### config.mk
export PLATFORM = asap7
export DESIGN_NAME = main_control_fsm
export DESIGN_NICKNAME = d
export VERILOG_FILES = /design/src/rtl/main_control_fsm.sv
export SDC_FILE = /design/constraint.sdc
export NUM_CORES = 1
export LEC_CHECK = 0
export BUFFER_PORTS_ARGS = -buffer_cell BUFx2_ASAP7_75t_R
export CORE_MARGIN = 2.5
export CORE_UTILIZATION = 47
export CORNER = BC
export DETAILED_ROUTE_END_ITERATION = 8
export PLACE_DENSITY = 0.79
export SLEW_MARGIN = 5
export SYNTH_ARGS = -nofsm -noshare
export SYNTH_HDL_FRONTEND = slang
export SYNTH_SLANG_ARGS = --single-unit
### constraint.sdc
# times in ps, capacitances in fF
create_clock -name clk -period 180 [get_ports clk]
set_input_delay 18 -clock clk [delete_from_list [all_inputs] [get_ports clk]]
set_output_delay 18 -clock clk [all_outputs]
set_load 5 [all_outputs]
### src/rtl/main_control_fsm.sv
// Multicycle MIPS main controller. Registered Moore FSM that sequences each
// instruction through fetch/decode/execute/memory/writeback, drives the
// datapath enables and mux selects, and hands ALUOp to the ALU decoder.
// Memory accesses stall on mem_ready; unsupported opcodes pulse illegal_op.
//
// state   | meaning
// --------+---------------------------------------------------------------
// FETCH   | read instruction at PC, PC+4; waits for mem_ready
// DECODE  | compute branch target (SignImm<<2), dispatch on opcode
// MEMADR  | compute load/store address A + SignImm
// MEMRD   | read data memory at ALUOut; waits for mem_ready
// MEMWB   | write loaded data to rt
// MEMWR   | write B to memory at ALUOut; waits for mem_ready
// EXEC    | R-type ALU operation A op B
// ALUWB   | write ALU result to rd
// BRANCH  | compare A - B, load PC with target if zero
// ADDIEX  | A + SignImm
// ADDIWB  | write ALU result to rt
// JUMP    | load PC with jump target
// 12..15  | unused, outputs idle, return to FETCH
module main_control_fsm #(
    parameter logic [5:0] OP_RTYPE = 6'h00,
    parameter logic [5:0] OP_LW    = 6'h23,
    parameter logic [5:0] OP_SW    = 6'h2B,
    parameter logic [5:0] OP_BEQ   = 6'h04,
    parameter logic [5:0] OP_ADDI  = 6'h08,
    parameter logic [5:0] OP_J     = 6'h02
) (
    input  logic       clk,
    input  logic       reset_n,
    input  logic [5:0] op,
    input  logic       mem_ready,
    output logic       MemWrite,
    output logic       IRWrite,
    output logic       RegWrite,
    output logic       PCWrite,
    output logic       Branch,
    output logic       IorD,
    output logic       MemtoReg,
    output logic       RegDst,
    output logic       ALUSrcA,
    output logic [1:0] ALUSrcB,
    output logic [1:0] PCSrc,
    output logic [1:0] ALUOp,
    output logic       illegal_op,
    output logic [3:0] state
);

    localparam logic [3:0] S_FETCH  = 4'd0;
    localparam logic [3:0] S_DECODE = 4'd1;
    localparam logic [3:0] S_MEMADR = 4'd2;
    localparam logic [3:0] S_MEMRD  = 4'd3;
    localparam logic [3:0] S_MEMWB  = 4'd4;
    localparam logic [3:0] S_MEMWR  = 4'd5;
    localparam logic [3:0] S_EXEC   = 4'd6;
    localparam logic [3:0] S_ALUWB  = 4'd7;
    localparam logic [3:0] S_BRANCH = 4'd8;
    localparam logic [3:0] S_ADDIEX = 4'd9;
    localparam logic [3:0] S_ADDIWB = 4'd10;
    localparam logic [3:0] S_JUMP   = 4'd11;

    logic [3:0] state_q, state_d;

    // Ungated per-state outputs; reset gating is applied afterwards.
    logic       mem_write_s, ir_write_s, reg_write_s, pc_write_s, branch_s, illegal_s;
    logic       iord_s, memtoreg_s, regdst_s, alusrca_s;
    logic [1:0] alusrcb_s, pcsrc_s, aluop_s;

    // State register with synchronous active-low reset.
    always_ff @(posedge clk) begin
        if (!reset_n) begin
            state_q <= S_FETCH;
        end else begin
            state_q <= state_d;
        end
    end

    // Next-state and per-state output decode.
    always_comb begin
        state_d     = S_FETCH;
        mem_write_s = 1'b0;
        ir_write_s  = 1'b0;
        reg_write_s = 1'b0;
        pc_write_s  = 1'b0;
        branch_s    = 1'b0;
        illegal_s   = 1'b0;
        iord_s      = 1'b0;
        memtoreg_s  = 1'b0;
        regdst_s    = 1'b0;
        alusrca_s   = 1'b0;
        alusrcb_s   = 2'b00;
        pcsrc_s     = 2'b00;
        aluop_s     = 2'b00;
        case (state_q)
            S_FETCH: begin
                alusrcb_s  = 2'b01;
                ir_write_s = mem_ready;
                pc_write_s = mem_ready;
                state_d    = mem_ready ? S_DECODE : S_FETCH;
            end
            S_DECODE: begin
                alusrcb_s = 2'b11;
                if (op == OP_LW || op == OP_SW) begin
                    state_d = S_MEMADR;
                end else if (op == OP_RTYPE) begin
                    state_d = S_EXEC;
                end else if (op == OP_BEQ) begin
                    state_d = S_BRANCH;
                end else if (op == OP_ADDI) begin
                    state_d = S_ADDIEX;
                end else if (op == OP_J) begin
                    state_d = S_JUMP;
                end else begin
                    state_d   = S_FETCH;
                    illegal_s = 1'b1;
                end
            end
            S_MEMADR: begin
                alusrca_s = 1'b1;
                alusrcb_s = 2'b10;
                state_d   = (op == OP_SW) ? S_MEMWR : S_MEMRD;
            end
            S_MEMRD: begin
                iord_s  = 1'b1;
                state_d = mem_ready ? S_MEMWB : S_MEMRD;
            end
            S_MEMWB: begin
                reg_write_s = 1'b1;
                memtoreg_s  = 1'b1;
                state_d     = S_FETCH;
            end
            S_MEMWR: begin
                iord_s      = 1'b1;
                mem_write_s = 1'b1;
                state_d     = mem_ready ? S_FETCH : S_MEMWR;
            end
            S_EXEC: begin
                alusrca_s = 1'b1;
                aluop_s   = 2'b10;
                state_d   = S_ALUWB;
            end
            S_ALUWB: begin
                reg_write_s = 1'b1;
                regdst_s    = 1'b1;
                state_d     = S_FETCH;
            end
            S_BRANCH: begin
                alusrca_s = 1'b1;
                aluop_s   = 2'b01;
                pcsrc_s   = 2'b01;
                branch_s  = 1'b1;
                state_d   = S_FETCH;
            end
            S_ADDIEX: begin
                alusrca_s = 1'b1;
                alusrcb_s = 2'b10;
                state_d   = S_ADDIWB;
            end
            S_ADDIWB: begin
                reg_write_s = 1'b1;
                state_d     = S_FETCH;
            end
            S_JUMP: begin
                pcsrc_s    = 2'b10;
                pc_write_s = 1'b1;
                state_d    = S_FETCH;
            end
            default: begin
                state_d = S_FETCH;
            end
        endcase
    end

    // While reset is held the state register may still show an in-flight
    // state, so enables are killed combinationally and selects park at
    // their FETCH values.
    assign MemWrite   = reset_n & mem_write_s;
    assign IRWrite    = reset_n & ir_write_s;
    assign RegWrite   = reset_n & reg_write_s;
    assign PCWrite    = reset_n & pc_write_s;
    assign Branch     = reset_n & branch_s;
    assign illegal_op = reset_n & illegal_s;
    assign IorD       = reset_n & iord_s;
    assign MemtoReg   = reset_n & memtoreg_s;
    assign RegDst     = reset_n & regdst_s;
    assign ALUSrcA    = reset_n & alusrca_s;
    assign ALUSrcB    = reset_n ? alusrcb_s : 2'b01;
    assign PCSrc      = reset_n ? pcsrc_s   : 2'b00;
    assign ALUOp      = reset_n ? aluop_s   : 2'b00;
    assign state      = state_q;

endmodule
### asap7_excerpts/config.mk
# From asap7/config.mk (excerpt)
# The design's config.mk overrides what is set with ?=.
export DONT_USE_CELLS          = *x1p*_ASAP7* *xp*_ASAP7*
export DONT_USE_CELLS          += SDF* ICG*
export IO_PLACER_H             ?= M4
export IO_PLACER_V             ?= M5
export MIN_ROUTING_LAYER       ?= M2
export MIN_CLK_ROUTING_LAYER   ?= M4
export MAX_ROUTING_LAYER       ?= M7
### asap7_excerpts/tech.lef
# From asap7/lef/asap7_tech_1x_201209.lef (excerpt)
LAYER M1
  TYPE ROUTING ;
  DIRECTION VERTICAL ;
  PITCH 0.036 ;
  WIDTH 0.018 ;
END M1
LAYER M2
  TYPE ROUTING ;
  DIRECTION HORIZONTAL ;
  WIDTH 0.018 ;
  PITCH 0.045 0.036 ;
END M2
LAYER M3
  TYPE ROUTING ;
  DIRECTION VERTICAL ;
  PITCH 0.036 ;
  WIDTH 0.018 ;
END M3
LAYER M4
  TYPE ROUTING ;
  DIRECTION HORIZONTAL ;
  PITCH 0.048 ;
  WIDTH 0.024 ;
END M4
LAYER M5
  TYPE ROUTING ;
  DIRECTION VERTICAL ;
  PITCH 0.048 ;
  WIDTH 0.024 ;
END M5
LAYER M6
  TYPE ROUTING ;
  DIRECTION HORIZONTAL ;
  PITCH 0.064 ;
  WIDTH 0.032 ;
END M6
LAYER M7
  TYPE ROUTING ;
  DIRECTION VERTICAL ;
  PITCH 0.064 ;
  WIDTH 0.032 ;
  TYPE ROUTING ;
  DIRECTION VERTICAL ;
END M7
# From asap7/lef/asap7sc7p5t_28_R_1x_220121a.lef (excerpt)
SITE asap7sc7p5t
  CLASS CORE ;
  SIZE 0.054 BY 0.270 ;
END asap7sc7p5t
### asap7_excerpts/setRC.tcl
# From asap7/setRC.tcl (excerpt)
# Resistance in kohm and capacitance in fF, per um of wire. Final timing uses extracted values instead.
set_layer_rc -layer M2 -resistance 4.62311E-02 -capacitance 1.84542E-01
set_layer_rc -layer M3 -resistance 3.63251E-02 -capacitance 1.53955E-01
set_layer_rc -layer M4 -resistance 2.03083E-02 -capacitance 1.89434E-01
set_layer_rc -layer M5 -resistance 1.93005E-02 -capacitance 1.71593E-01
set_layer_rc -layer M6 -resistance 1.18619E-02 -capacitance 1.76146E-01
set_layer_rc -layer M7 -resistance 1.25311E-02 -capacitance 1.47030E-01
set_wire_rc -signal -resistance 3.23151E-02 -capacitance 1.73323E-01
set_wire_rc -clock -resistance 5.13971E-02 -capacitance 1.44549E-01
### asap7_excerpts/cells.lib
/* An excerpt, not the whole library; the values are those that the flow read. Cells: for some kinds
   of gate, the type with the most total area after synthesis (run 1). It also covers part of the
   worst setup path after layout (run 1). Delay tables are given for some arcs of that path, cut to
   the rows and columns near its slews and loads. The other tables are samples, cut to their first
   index points. Units and nominal conditions, the same in each file, are given once. Everything
   else is left out. */
/* asap7/lib/NLDM/asap7sc7p5t_INVBUF_RVT_FF_nldm_220122.lib.gz */
library (asap7sc7p5t_INVBUF_RVT_FF_nldm_211120) {
  delay_model : table_lookup;
  capacitive_load_unit (1,ff);
  leakage_power_unit : "1pW";
  time_unit : "1ps";
  voltage_unit : "1V";
  input_threshold_pct_fall : 50;
  input_threshold_pct_rise : 50;
  nom_temperature : 0;
  nom_voltage : 0.77;
  output_threshold_pct_fall : 50;
  output_threshold_pct_rise : 50;
  slew_lower_threshold_pct_fall : 10;
  slew_lower_threshold_pct_rise : 10;
  slew_upper_threshold_pct_fall : 90;
  slew_upper_threshold_pct_rise : 90;
  operating_conditions (PVT_0P77V_0C) {
    process : 1;
    temperature : 0;
    voltage : 0.77;
  }
  lu_table_template (delay_template_7x7_x1) {
    variable_1 : input_net_transition;
    variable_2 : total_output_net_capacitance;
  }
  cell (BUFx2_ASAP7_75t_R) {
    area : 0.0729;
    leakage_power () {
      value : 86.9786;
    }
    pin (Y) {
      direction : output;
      function : "A";
    }
    pin (A) {
      direction : input;
      capacitance : 0.577042;
      rise_capacitance : 0.577042;
      fall_capacitance : 0.576706;
    }
  }
  cell (BUFx6f_ASAP7_75t_R) {
    area : 0.1458;
    pin (Y) {
      direction : output;
      function : "A";
      timing () {
        related_pin : "A";
        timing_sense : positive_unate;
        timing_type : combinational;
        cell_rise (delay_template_7x7_x1) {
          index_1 ("5, 10");
          index_2 ("2.88, 5.76");
          values ( \
            "11.1796, 12.8783", \
            "12.7552, 14.4453" \
          );
        }
      }
    }
    pin (A) {
      direction : input;
      capacitance : 1.33316;
      rise_capacitance : 1.33316;
      fall_capacitance : 1.32962;
    }
  }
}
/* asap7/lib/NLDM/asap7sc7p5t_OA_RVT_FF_nldm_211120.lib.gz */
library (asap7sc7p5t_OA_RVT_FF_nldm_211120) {
  cell (OA21x2_ASAP7_75t_R) {
    area : 0.10206;
    leakage_power () {
      value : 118.393;
    }
    pin (Y) {
      direction : output;
      function : "(A1 * B) + (A2 * B)";
    }
    pin (A1) {
      direction : input;
      capacitance : 0.618357;
      rise_capacitance : 0.61012;
      fall_capacitance : 0.618357;
    }
    pin (A2) {
      direction : input;
      capacitance : 0.64849;
      rise_capacitance : 0.64849;
      fall_capacitance : 0.648421;
    }
    pin (B) {
      direction : input;
      capacitance : 0.636321;
      rise_capacitance : 0.636321;
      fall_capacitance : 0.629252;
    }
  }
}
/* asap7/lib/NLDM/asap7sc7p5t_SIMPLE_RVT_FF_nldm_211120.lib.gz */
library (asap7sc7p5t_SIMPLE_RVT_FF_nldm_250407) {
  lu_table_template (delay_template_7x7) {
    variable_1 : input_net_transition;
    variable_2 : total_output_net_capacitance;
  }
  power_lut_template (power_template_7x7) {
    variable_1 : input_transition_time;
    variable_2 : total_output_net_capacitance;
  }
  cell (AND3x1_ASAP7_75t_R) {
    area : 0.08748;
    cell_leakage_power : 64.4823;
    leakage_power () {
      value : 64.4823;
    }
    pin (Y) {
      direction : output;
      function : "(A * B * C)";
      timing () {
        related_pin : "C";
        timing_sense : positive_unate;
        timing_type : combinational;
        cell_rise (delay_template_7x7) {
          index_1 ("5, 10, 20, 40");
          index_2 ("1.44, 2.88, 5.76");
          values ( \
            "19.7394, 24.1915, 32.1907", \
            "20.4043, 24.8589, 32.8505", \
            "21.6116, 26.0782, 34.0846", \
            "23.4116, 27.9541, 36.0842" \
          );
        }
      }
      internal_power () {
        related_pin : "C";
        rise_power (power_template_7x7) {
          index_1 ("5, 10, 20");
          index_2 ("0.72, 1.44");
          values ( \
            "0.362125, 0.371959", \
            "0.351447, 0.361175", \
            "0.34154, 0.347904" \
          );
        }
      }
    }
    pin (A) {
      direction : input;
      capacitance : 0.653322;
      rise_capacitance : 0.652422;
      fall_capacitance : 0.653322;
    }
    pin (B) {
      direction : input;
      capacitance : 0.612447;
      rise_capacitance : 0.612447;
      fall_capacitance : 0.601276;
    }
    pin (C) {
      direction : input;
      capacitance : 0.645417;
      rise_capacitance : 0.645417;
      fall_capacitance : 0.633478;
    }
  }
  cell (OR2x2_ASAP7_75t_R) {
    area : 0.08748;
    pin (Y) {
      direction : output;
      function : "(A) + (B)";
      timing () {
        related_pin : "B";
        timing_sense : positive_unate;
        timing_type : combinational;
        cell_rise (delay_template_7x7) {
          index_1 ("5, 10, 20, 40");
          index_2 ("1.44, 2.88, 5.76");
          values ( \
            "13.5232, 15.8733, 20.0137", \
            "15.043, 17.3886, 21.5341", \
            "17.8193, 20.1622, 24.3099", \
            "21.6832, 24.0893, 28.3038" \
          );
        }
      }
    }
    pin (A) {
      direction : input;
      capacitance : 0.574119;
      rise_capacitance : 0.561511;
      fall_capacitance : 0.574119;
    }
    pin (B) {
      direction : input;
      capacitance : 0.572042;
      rise_capacitance : 0.572042;
      fall_capacitance : 0.571471;
    }
  }
}
/* asap7/lib/NLDM/asap7sc7p5t_SEQ_RVT_FF_nldm_220123.lib */
library (asap7sc7p5t_SEQ_RVT_FF_nldm_220123) {
  lu_table_template (delay_template_7x7) {
    variable_1 : input_net_transition;
    variable_2 : total_output_net_capacitance;
  }
  power_lut_template (passive_power_template_7x1) {
    variable_1 : input_transition_time;
  }
  cell (DFFHQNx1_ASAP7_75t_R) {
    area : 0.2916;
    leakage_power () {
      value : 150.698;
    }
    pin (QN) {
      direction : output;
      function : "IQN";
      timing () {
        related_pin : "CLK";
        timing_sense : non_unate;
        timing_type : rising_edge;
        cell_rise (delay_template_7x7) {
          index_1 ("5, 10");
          index_2 ("1.44, 2.88, 5.76");
          values ( \
            "37.0862, 42.5329, 51.6495", \
            "38.6193, 44.0722, 53.2093" \
          );
        }
      }
    }
    pin (CLK) {
      direction : input;
      capacitance : 0.52201;
      rise_capacitance : 0.517449;
      fall_capacitance : 0.52201;
      internal_power () {
        when : "(!D * !QN)";
        fall_power (passive_power_template_7x1) {
          index_1 ("5, 10, 20");
          values ( \
            "0.729938, 0.724046, 0.718802" \
          );
        }
      }
    }
    pin (D) {
      direction : input;
      capacitance : 0.62135;
      rise_capacitance : 0.62135;
      fall_capacitance : 0.619256;
    }
    ff (IQN,IQNN) {
      clocked_on : "CLK";
      next_state : "!D";
    }
  }
}
Yosys cells after proc, flatten, opt, wreduce, memory -nomap -nowiden

Cells that the tools add are included.

Bitwise logic cells: 10
Reductions and logical operators: 7
Equality and inequality tests: 16
Muxes and demuxes: 31

Operator list:

| kind                                           | number |
|---|---|
| case mux 4 bit (7 select lines)                | 1 |
| two-way mux 4 bit                              | 5 |
| == test 4 x 3 -> 1 bit (second input constant) | 4 |
| == test 4 bit (second input constant)          | 4 |
| two-way mux 1 bit                              | 15 |
| == test 6 bit (second input constant)          | 2 |
| bitwise AND 1 bit                              | 10 |
| two-way mux 3 bit                              | 3 |
| == test 4 x 2 -> 1 bit (second input constant) | 2 |
| case mux 2 bit (2 select lines)                | 2 |
| == test 6 x 2 -> 1 bit (second input constant) | 1 |
| == test 6 x 3 -> 1 bit (second input constant) | 1 |
| == test 6 x 4 -> 1 bit (second input constant) | 1 |
| zero test 6 bit                                | 1 |
| two-way mux 2 bit                              | 3 |
| case mux 2 bit (3 select lines)                | 1 |
| == test 4 x 1 -> 1 bit (second input constant) | 1 |
| zero test 4 bit                                | 1 |
| OR reduction 2 bit                             | 2 |
| OR reduction 4 bit                             | 1 |
| OR reduction 3 bit                             | 1 |
| case mux 1 bit (2 select lines)                | 1 |
| logical OR 1 bit                               | 1 |

Word-level logic and storage cells: 65
Register bits: 4
Output and inout port bits: 20

Logic depth before layout (Yosys ltp)

Gate-level depths: netlist (run 1).

Word-level depth: 8
Mapped depth: 6

Worst setup path after synthesis (run 1)

Ideal clock, no wire load.

Path type: flip-flop to output port
Start point: reg state_q[1], in the netlist state[1]
End point: out ALUOp[0]
Setup slack: 9.3 ps
Cell stages (with the launch flop): 5
Data arrival time: 152.7 ps
Buffers on the path: 2
Path through: DFFHQNx1 BUFx3 AND3x1 AND3x1 BUFx2

Word-level cells in the longest chain between the ends: 3

RTL lines:

| what                                                    | line | text |
|---|---|---|
| start: declaration                                      | 62   | `logic [3:0] state_q, state_d;` |
| start signal: assignment                                | 74   | `state_q <= state_d;` |
| == test 4 bit or == test 4 x 3 -> 1 bit (tied branches) | 94   | `case (state_q)` |
| case mux 2 bit (2 select lines) (*)                     | 94   |  |
| two-way mux 2 bit (*)                                   | 189  | `assign ALUOp = reset_n ? aluop_s : 2'b00;` |
| end: declaration                                        | 44   | `output logic [1:0] ALUOp,` |

Every way passes the cells marked *; elsewhere a longest branch is shown, timed or not.

Worst setup path after layout (run 1)

Start point: reg state_q[1], in the netlist state[1]
End point: out PCWrite

Word-level cells in the longest chain between the ends: 3

RTL lines:

| what                                             | line | text |
|---|---|---|
| == test 4 bit or zero test 4 bit (tied branches) | 94   |  |
| case mux 1 bit (2 select lines) (*)              | 94   |  |
| bitwise AND 1 bit (*)                            | 180  | `assign PCWrite = reset_n & pc_write_s;` |
| end: declaration                                 | 36   | `output logic PCWrite,` |

Marks and branches as above.

Use of the excerpt's cells after synthesis (run 1)

Cells by type:

| library cell                  | number | total area (sq um) |
|---|---|---|
| DFFHQNx1                      | 4      | 1.166 |
| AND3x1                        | 12     | 1.050 |
| OA21x2                        | 9      | 0.919 |
| BUFx2                         | 5      | 0.364 |
| BUFx6f                        | 1      | 0.146 |
| OR2x2                         | 1      | 0.087 |
| types not in the excerpt (18) | 47     | 4.709 |
| total                         | 79     | 8.442 |

Worst setup path after layout (run 1), arc by arc

With extracted wires. A load is pins plus wire; the timer also models wire resistance, so a delay can differ from the table's value at that load.

Path type: flip-flop to output port
Clock arrival at the launching flip-flop: 26.0 ps

Arcs:

| library cell | timing arc | edges        | input wire delay (ps) | slew at the input (ps) | load capacitance (fF) | cell delay (ps) | output arrival (ps) |
|---|---|---|---|---|---|---|---|
| DFFHQNx1     | CLK to QN  | rise to rise | 0.0                   | 7.3                    | 3.48                  | 45.0            | 71.0 |
| BUFx3        | A to Y     | rise to rise | 0.4                   | 30.0                   | 4.42                  | 20.7            | 92.1 |
| AND3x4       | B to Y     | rise to rise | 0.3                   | 12.9                   | 2.80                  | 21.9            | 114.2 |
| AND3x1       | C to Y     | rise to rise | 0.2                   | 10.5                   | 1.64                  | 21.0            | 135.4 |
| OR2x2        | B to Y     | rise to rise | 0.2                   | 14.5                   | 1.37                  | 16.2            | 151.8 |
| BUFx6f       | A to Y     | rise to rise | 0.1                   | 7.7                    | 5.34                  | 13.2            | 165.1 |

Data arrival time: 165.8 ps
Data required time: 162.0 ps
Setup slack: -3.8 ps

==> results of run 1 <==
[what timing repair did]
item / 4_1_cts / 5_1_grt
resized for setup: 13 / 6
endpoints found under the setup margin: 5 / 9
setup buffers: 8 / 2
pin swaps: 0 / 1
[per-layer routing]
metal	up-vias	track usage (%)	wire length, µm
M7	-	0	0
M6	0	0	0
M5	0	1.61	18
M4	27	3.57	50
M3	114	9.32	165
M2	492	6.61	76
M1	369	-	-
[stage by stage]
| stage | setup slack, ps | std cells |
|---|---|---|
| floorplan | 9.28 | 79 |
| global placement | 18.1 | 135 |
| detailed placement | 14.7 | 135 |
| CTS | -1.09 | 146 |
| global route | -8.94 | 148 |
| finish | -3.79 | 148 |
[synthesized netlist by cell type (all sizes together)]
master	instances	area, µm²
AND4	6	0.612
OA211	5	0.583
NOR2	4	0.350
DFFHQN	4	1.17
AO21	4	0.350
OR4	2	0.204
NAND2	2	0.175
AND2	5	0.437
OA21	9	0.919
BUF	8	0.685
OR3	2	0.175
XOR2	3	0.496
INV	7	0.350
AND3	12	1.05
OR2	1	0.0875
OR5	1	0.117
AND5	3	0.525
NAND3	1	0.160
[power by group]
group,leakage [nW],switching [W],internal (W)
Sequential,0.741,0.00000159,0.0000350
Clock,0.130,0.0000149,0.0000219
Combinational,9.90,0.0000253,0.0000262
[worst max path at each step]
stage | startpoint | end | slack, ps | depth (start not counted)
floorplan | state[1] | ALUOp[0] | 9 | 4
finish | state[1] | PCWrite | -4 | 5
detailed placement | state[3] | RegWrite | 15 | 6
global placement | state[3] | RegWrite | 18 | 6
global route | state[1] | RegWrite | -9 | 5
CTS | state[1] | illegal_op | -1 | 4
[area by class of cell]
type / instances / area [µm²] / area share [%]
Tap cell: 28 / 0.816 / 6.22
Clock buffer: 3 / 0.219 / 1.67
Timing Repair Buffer: 46 / 3.92 / 29.9
Inverter: 7 / 0.379 / 2.89
Multi-Input combinational cell: 60 / 6.59 / 50.2
Sequential cell: 4 / 1.20 / 9.11
[cells by family (layout without fill, tap and decap cells)]
kind of cell,count (synthesis),after routing
AND/OR/NAND/NOR,39,39
AO/OA/AOI/OAI,18,18
buffers and inverters,15,56
flip-flops,4,4
XOR/XNOR,3,3
[worst max-delay path, stage by stage, from the launching register on]
cell and delay, ps:
DFFHQNx1 45, BUFx3 21, AND3x4 22, AND3x1 21, OR2x2 16, BUFx6f 13
==> out/results.tsv, run 1 <==
stage	metric	value	unit
run_status	status	finished with violations	
run_status	failing checks	setup timing	
finish	number of filler cells placed in the layout	68	
synth	register area share after synthesis	13.8	%
setup_path	Setup crit start kind	flop	
setup_path	WP data required	162	ps
detailed_routing	DR DRC count	0	
setup_path	R2R Path Start	state[0]	
setup_path	critical path type	reg2out	
worst_hold_path	worst min path class	in2reg	
detailed_routing	drt first pass iters	3	
detailed_routing	DR WL/cell	2.09	µm
clocking	CTS Buffer Depth	2	
sta	Clock Skew	0.763	ps
grt	first-pass GRT wire length	474	µm
synth	Adder-Cell Fraction of Synth Area	0	%
sta	max-slew violations	0	
setup_path	RR Endpoint	state[1]	
synth	library cells used by synthesis	24	
sta	Final WS setup	-3.79	ps
place	IO buf count	28	
finish	highest-count cells in the layout ignoring fill and taps	24 x BUFx2, 21 x BUFx3, 9 x AND3x1, 9 x OA21x2, 6 x AND4x1	
place	HPWL after DPL	220	µm
finish	fraction of layout cells with a size suffix above 1	66.7	%
synth	Seq cells post-synth	4	
power_and_ir_drop	Final Power	0.000125	W
finish	Final Core Density	83.5	%
floorplan	IO Pins	29	
setup_path	Reg2Reg Setup Slack	26	ps
clocking	Clk Latency, worst-skew pair	26	ps
synth	main combinational cell family by area after synthesis	simple AND/OR/NAND/NOR gates	
power_and_ir_drop	PwrDens	9530	mW/mm²
place	Final GP Congestion	0.496	
synth	Yosys warnings	1	
grt	gr usage total	4.34	%
clocking	Root Buffer	BUFx2	
floorplan	Initial Util	53.7	%
finish	design area	13.1	µm²
worst_hold_path	hold path depth	2	
setup_path	reg2reg path depth	6	
sta	setup tns final	-8.31	ps
sta	slew of the pin with the lowest slew margin	35.9	ps
setup_path	critical path capture point type	primary output	
floorplan	core area	15.7	µm²
sta	Final min period	184	ps
sta	Final setup viols	4	
clocking	Clock Sink Count	4	
detailed_routing	via count	1002	
finish	Final Net Count	131	
power_and_ir_drop	peak supply drop	0.00339	V
grt	vias in the first global route	997	
setup_path	CP Data Arrival Time	166	ps
synth	XOR/XNOR Fraction of Synth Area	5.87	%
finish	antenna cells	0	
detailed_routing	vias per inst	6.77	
synth	syn nets	88	
synth	post-synthesis simple-gate area fraction	46.1	%
floorplan	die area	85.3	µm²
clocking	CTS Hold Buffers Added	0	
sta	Final Hold Viols	0	
setup_path	critical-path maximum fanout	4	
grt	total gr overflow	0	
grt	largest net degree at the start of global routing	13	
floorplan	Rows	14	
synth	Mapped Area	8.44	µm²
clocking	CTS Buf Count	3	
detailed_routing	Routed WL	310	µm
sta	unrepaired setup endpoints after global routing	yes	
sta	final hold slack	27.7	ps
synth	Syn Area/Cell	0.107	µm²
synth	post-synthesis compound-gate area fraction	21.9	%
detailed_routing	First DRT Iteration DRCs	21	
worst_hold_path	HP Start	reset_n	
power_and_ir_drop	Leakage	10.8	nW
worst_hold_path	WHS Endpoint	state[3]	
finish	most common cell after layout, fill and taps aside	BUFx2	
job	max_cap viols	0	
floorplan	Die X	9.24	µm
finish	max reg flops	4	
clocking	Worst-path clk slew	8	ps
floorplan	die height	9.24	µm
clocking	CTS tree	done	
sta	Max Freq	5440	MHz
detailed_routing	Antenna Nets Post-Route	0	
finish	area grow syn2layout	55.4	%
sta	Max-slew headroom	88.8	%
place	placed cell area	11.3	µm²
clocking	CTS H-Tree Depth	1	
synth	Mapped Cells	79	
sta	post-route clock period utilization	102	%
No activity file was read; power rests on OpenSTA's default activity.
==> inputs of run 2 (changes only) <==
--- a/config.mk
+++ b/config.mk
@@ -5,12 +5,13 @@
 export SDC_FILE = /design/constraint.sdc
 export NUM_CORES = 1
 export LEC_CHECK = 0
+export ABC_AREA = 1
 export BUFFER_PORTS_ARGS = -buffer_cell BUFx2_ASAP7_75t_R
 export CORE_MARGIN = 2.5
-export CORE_UTILIZATION = 47
+export CORE_UTILIZATION = 51
 export CORNER = BC
 export DETAILED_ROUTE_END_ITERATION = 8
-export PLACE_DENSITY = 0.79
+export PLACE_DENSITY = 0.81
 export SLEW_MARGIN = 5
 export SYNTH_ARGS = -nofsm -noshare
 export SYNTH_HDL_FRONTEND = slang
==> out/results.tsv, run 2 <==
stage	metric	value	unit
floorplan	die area	93.9	µm²
synth	post-synth top area share	10.9	%
clocking	Root Buffer	BUFx2	
synth	Yosys warnings	1	
setup_path	Reg2Reg Setup Slack	4	ps
sta	unrepaired setup endpoints after global routing	yes	
sta	Max-slew headroom	89.1	%
synth	Seq cells post-synth	4	
sta	Final setup viols	4	
synth	Mapped Cells	102	
setup_path	Setup crit start kind	flop	
run_status	status	finished with violations	
synth	area leader, netlist	NOR2x1	
sta	setup tns final	-18.8	ps
grt	vias in the first global route	929	
synth	ys flop type	DFFHQNx1	
grt	largest net degree at the start of global routing	9	
sta	Clock Skew	1.40	ps
synth	register area share after synthesis	10.4	%
power_and_ir_drop	PwrDens	8790	mW/mm²
synth	syn nets	111	
grt	total gr overflow	0	
clocking	CTS H-Tree Depth	1	
finish	Final Core Density	86.8	%
sta	post-route clock period utilization	104	%
detailed_routing	DR WL/cell	1.81	µm
floorplan	core area	20.1	µm²
place	Placed Cells	167	
synth	top post-synthesis cells by count	14 x NOR2x1, 13 x NAND2x1, 11 x INVx1	
setup_path	critical-path maximum fanout	4	
sta	max-slew violations	0	
sta	Max Freq	5350	MHz
synth	library cells used by synthesis	23	
place	IO buf count	28	
detailed_routing	via count	1022	
clocking	Clock Sink Count	4	
power_and_ir_drop	Leakage	13.9	nW
synth	Syn Area/Cell	0.110	µm²
floorplan	Rows	16	
sta	Final WS setup	-7.01	ps
detailed_routing	vias per inst	5.47	
finish	fraction of layout cells with a size suffix above 1	61.9	%
clocking	CTS Buf Count	3	
floorplan	IO Pins	29	
sta	Final Hold Viols	0	
grt	gr usage total	3.91	%
sta	Final min period	187	ps
synth	ys async rst share	0	%
finish	antenna cells	0	
run_status	failing checks	setup timing	
place	pre-CTS worst setup slack	9.27	ps
place	HPWL after DPL	246	µm
sta	slew of the pin with the lowest slew margin	34.9	ps
finish	Final Net Count	166	
worst_hold_path	worst min path class	in2reg	
place	Final GP Congestion	0.499	
power_and_ir_drop	Final Power	0.000153	W
clocking	CTS Hold Buffers Added	0	
floorplan	die height	9.69	µm
finish	highest-count cells in the layout ignoring fill and taps	23 x BUFx3, 22 x BUFx2, 12 x NAND2x1	
synth	dominant cells by area after synthesis	NOR2x1 11%, DFFHQNx1 10%, NOR2x2 10%	
setup_path	critical path type	reg2out	
setup_path	reg2reg path depth	10	
finish	area grow syn2layout	55.3	%
detailed_routing	Antenna Nets Post-Route	0	
finish	non-filler cells, final	187	
detailed_routing	Routed WL	338	µm
power_and_ir_drop	peak supply drop	0.00342	V
finish	most common cell after layout, fill and taps aside	BUFx3	
detailed_routing	First DRT Iteration DRCs	16	
clocking	CTS Buffer Depth	2	
setup_path	WP data required	162	ps
synth	top-count cell post-synth	NOR2x1	
worst_hold_path	hold path depth	4	
worst_hold_path	HP Start	mem_ready	
setup_path	critical path capture point type	primary output	
setup_path	CP Data Arrival Time	169	ps
setup_path	RR Endpoint	state[1]	
synth	Mapped Area	11.2	µm²
grt	first-pass GRT wire length	459	µm
setup_path	R2R Path Start	state[0]	
detailed_routing	drt first pass iters	3	
detailed_routing	DR DRC count	0	
clocking	Clk Latency, worst-skew pair	26	ps
job	max_cap viols	0	
floorplan	Die X	9.69	µm
finish	max reg flops	4	
clocking	CTS tree	done	
worst_hold_path	WHS Endpoint	state[2]	
clocking	Worst-path clk slew	8	ps
floorplan	Initial Util	55.9	%
==> run 2: worst max path at each step <==
stage	from	endpoint	slack, ps	depth (start not counted)
global route	state[0]	illegal_op	-11	8
CTS	state[0]	illegal_op	-4	8
detailed placement	state[0]	illegal_op	9	8
finish	state[0]	illegal_op	-7	8
global placement	state[0]	illegal_op	10	8
floorplan	state[0]	illegal_op	7	7
==> run 2: final cells by class <==
type                       count  area [µm²]
multi-input combinational     77        9.04
timing repair buffer          52        4.86
fill                          91        2.65
sequential                     4        1.21
inverter                      19        1.15
tap                           32       0.933
clock buffer                   3       0.219
==> run 2: where the power goes <==
part	switching, W	internal (W)
combinational	0.0000461	0.0000331
clock	0.0000136	0.0000219
sequential	0.00000262	0.0000358
total	0.0000623	0.0000908
==> run 2: metal layers <==
| layer | track usage (%) | vias up | wire, µm |
|---|---|---|---|
| M1 | - | 423 | - |
| M2 | 7.77 | 537 | 123 |
| M3 | 8.10 | 53 | 171 |
| M4 | 2.27 | 9 | 35 |
| M5 | 0.719 | 0 | 7 |
| M6 | 0 | 0 | 0 |
| M7 | 0 | - | 0 |
==> run 2: timing repair <==
action,CTS,global route
pin swaps,5,10
gates resized for setup,19,9
setup buffers,7,10
setup endpoints to repair,13,12
hold endpoints to repair,0,0
==> run 2: cells by family (layout without fill, tap and decap cells) <==
kind of cell    after synthesis  count (layout)  share of synthesized area, %
compound gates               21              21                          20.8
buf+inv                      21              74                          11.6
simple gates                 56              56                          57.2
flops                         4               4                          10.4
==> run 2: through the flow <==
stage / hold slack [ps] / area (µm²)
after floorplan: 27.3 / 11.2
after CTS: 19.8 / 16.1
after detailed placement: 45.6 / 14.7
after global placement: 45.4 / 14.7
final: 20.2 / 17.4
after global routing: 20.7 / 17.4
==> run 2: worst max-delay path, stage by stage (launching register included) <==
cell	delay, ps
DFFHQNx2	53
INVx6	8
NAND2x2	11
NOR2x2	12
INVx4	7
NOR3x2	12
INVx2	10
NOR3x2	11
BUFx6f	16
==> inputs of run 3 (changes only) <==
--- a/config.mk
+++ b/config.mk
@@ -11,6 +11,7 @@
 export CORE_UTILIZATION = 51
 export CORNER = BC
 export DETAILED_ROUTE_END_ITERATION = 8
+export GPL_TIMING_DRIVEN = 0
 export PLACE_DENSITY = 0.81
 export SLEW_MARGIN = 5
 export SYNTH_ARGS = -nofsm -noshare
==> out/results.tsv, run 3 (synthesis results as in run 2) <==
stage	metric	value	unit
clocking	CTS H-Tree Depth	1	
power_and_ir_drop	PwrDens	8920	mW/mm²
grt	largest net degree at the start of global routing	9	
detailed_routing	M2 wire length	116	µm
sta	Max Freq	5370	MHz
clocking	Worst-path clk slew	7	ps
run_status	failing checks	setup timing	
detailed_routing	vias per inst	5.57	
finish	area grow syn2layout	55.3	%
detailed_routing	routed wl M3	169	µm
clocking	Root Buffer	BUFx2	
finish	max reg flops	4	
grt	total gr overflow	0	
setup_path	Buf/Inv on CP	3	
place	Final GP Congestion	0.497	
setup_path	R2R Path Start	state[2]	
finish	antenna cells	0	
worst_hold_path	hold path depth	4	
setup_path	RR Endpoint	state[0]	
detailed_routing	First DRT Iteration DRCs	23	
finish	most common cell after layout, fill and taps aside	BUFx2	
setup_path	critical path type	reg2out	
place	HPWL after DPL	235	µm
sta	slew of the pin with the lowest slew margin	52.5	ps
setup_path	CP delay by family, top	buffers and inverters	
floorplan	die area	93.9	µm²
setup_path	Slowest cell on crit path	DFFHQNx2	
clocking	CTS Buffer Depth	2	
floorplan	Die X	9.69	µm
worst_hold_path	worst min path class	in2reg	
finish	multi-input logic area	9.04	µm²
detailed_routing	Routed WL	332	µm
sta	Max-slew headroom	83.6	%
detailed_routing	DR DRC count	0	
grt	gr usage total	4.14	%
detailed_routing	Antenna Nets Post-Route	0	
setup_path	critical-path maximum fanout	3	
floorplan	Initial Util	55.9	%
finish	Final Net Count	164	
sta	unrepaired setup endpoints after global routing	yes	
setup_path	slowest stage delay, CP	45	ps
clocking	CTS tree	done	
grt	vias in the first global route	971	
worst_hold_path	HP Start	mem_ready	
finish	Reg area	1.22	µm²
floorplan	IO Pins	29	
clocking	CTS Buf Count	3	
clocking	Clock Sink Count	4	
clocking	Clk Latency, worst-skew pair	25	ps
sta	setup tns final	-27.5	ps
worst_hold_path	WHS Endpoint	state[2]	
run_status	status	finished with violations	
floorplan	die height	9.69	µm
floorplan	Rows	16	
setup_path	Setup crit start kind	flop	
grt	first-pass GRT wire length	487	µm
place	IO buf count	28	
sta	Final setup viols	8	
sta	Clock Skew	0.832	ps
setup_path	WP data required	162	ps
setup_path	reg2reg path depth	9	
sta	Final min period	186	ps
sta	post-route clock period utilization	104	%
finish	Final Core Density	86.8	%
job	max_cap viols	0	
setup_path	Reg2Reg Setup Slack	7	ps
power_and_ir_drop	Leakage	13.8	nW
setup_path	Worst path depth	6	
sta	max-slew violations	0	
finish	highest-count cells in the layout ignoring fill and taps	21 x BUFx2, 20 x BUFx3, 12 x NAND2x1, 12 x BUFx6f	
setup_path	critical path capture point type	primary output	
detailed_routing	drt first pass iters	2	
setup_path	CP Data Arrival Time	168	ps
sta	final hold slack	21.8	ps
floorplan	core area	20.1	µm²
power_and_ir_drop	peak supply drop	0.00385	V
setup_path	crit-path cells	BUFx6f, BUFx6f, NOR2x2, OA211x2, AO21x1, BUFx3	
sta	Final WS setup	-6.35	ps
detailed_routing	DR WL/cell	1.79	µm
sta	Final Hold Viols	0	
finish	fraction of layout cells with a size suffix above 1	62.1	%
setup_path	cell mode on critical path	BUFx6f	
detailed_routing	M4 Wirelength	39	µm
detailed_routing	via count	1030	
finish	number of filler cells placed in the layout	92	
==> run 3: what timing repair did <==
| item | 4_1_cts | 5_1_grt |
|---|---|---|
| pin swaps | 5 | 8 |
| endpoints found under the setup margin | 14 | 12 |
| setup buffers | 14 | 6 |
| hold buffers | 0 | 0 |
| resized for setup | 31 | 7 |
==> run 3: routing by layer <==
| metal | vias up | global-route usage (%) | part of all wire [%] |
|---|---|---|---|
| M7 | - | 0 | 0 |
| M6 | 0 | 0 | 0 |
| M5 | 0 | 0.405 | 1.8 |
| M4 | 9 | 2.40 | 12 |
| M3 | 56 | 8.98 | 51 |
| M2 | 546 | 8.07 | 35 |
| M1 | 419 | - | - |
==> run 3: power by group <==
group          leakage (nW)   total, W  internal (W)  switching, W
registers             0.830  0.0000380     0.0000359    0.00000209
clock network         0.130  0.0000347     0.0000219     0.0000128
logic                  12.9  0.0000825     0.0000351     0.0000474
total                  13.8   0.000155     0.0000929     0.0000623
==> run 3: worst max path at each step <==
stage / start / endpoint / slack, ps
6_report: state[2] / RegWrite / -6
5_1_grt: state[3] / illegal_op / -10
4_1_cts: state[0] / illegal_op / -8
3_5_place_dp: state[2] / illegal_op / -16
3_3_place_gp: state[2] / illegal_op / -15
2_1_floorplan: state[0] / illegal_op / 7
==> run 3: worst register-to-register path: stages (launching register included) <==
cell and delay (ps):
DFFHQNx2 46, BUFx6f 19, BUFx6f 13, INVx4 7, NAND2x2 8, NOR2x2 8
BUFx3 14, NOR2x2 9, AO21x2 25, AOI21x1 13
==> run 3: stage by stage <==
stage          cells  worst slack (ps)  total power, W  area [µm²]
4_1_cts          179             -7.58        0.000149        16.7
2_1_floorplan    102              7.30       0.0000849        11.2
6_report         185             -6.35        0.000155        17.4
3_3_place_gp     162             -14.7        0.000101        14.2
3_5_place_dp     162             -16.2        0.000102        14.2
5_1_grt          185             -10.0        0.000159        17.4
==> run 3: cell type report <==
cell class,instances,share of cell area (%)
Multi-Input combinational cell,77,51.9
Timing Repair Buffer,48,26.8
Sequential cell,4,7.04
Inverter,19,6.78
Tap cell,32,5.36
Clock buffer,3,1.26
Buffer,2,0.838
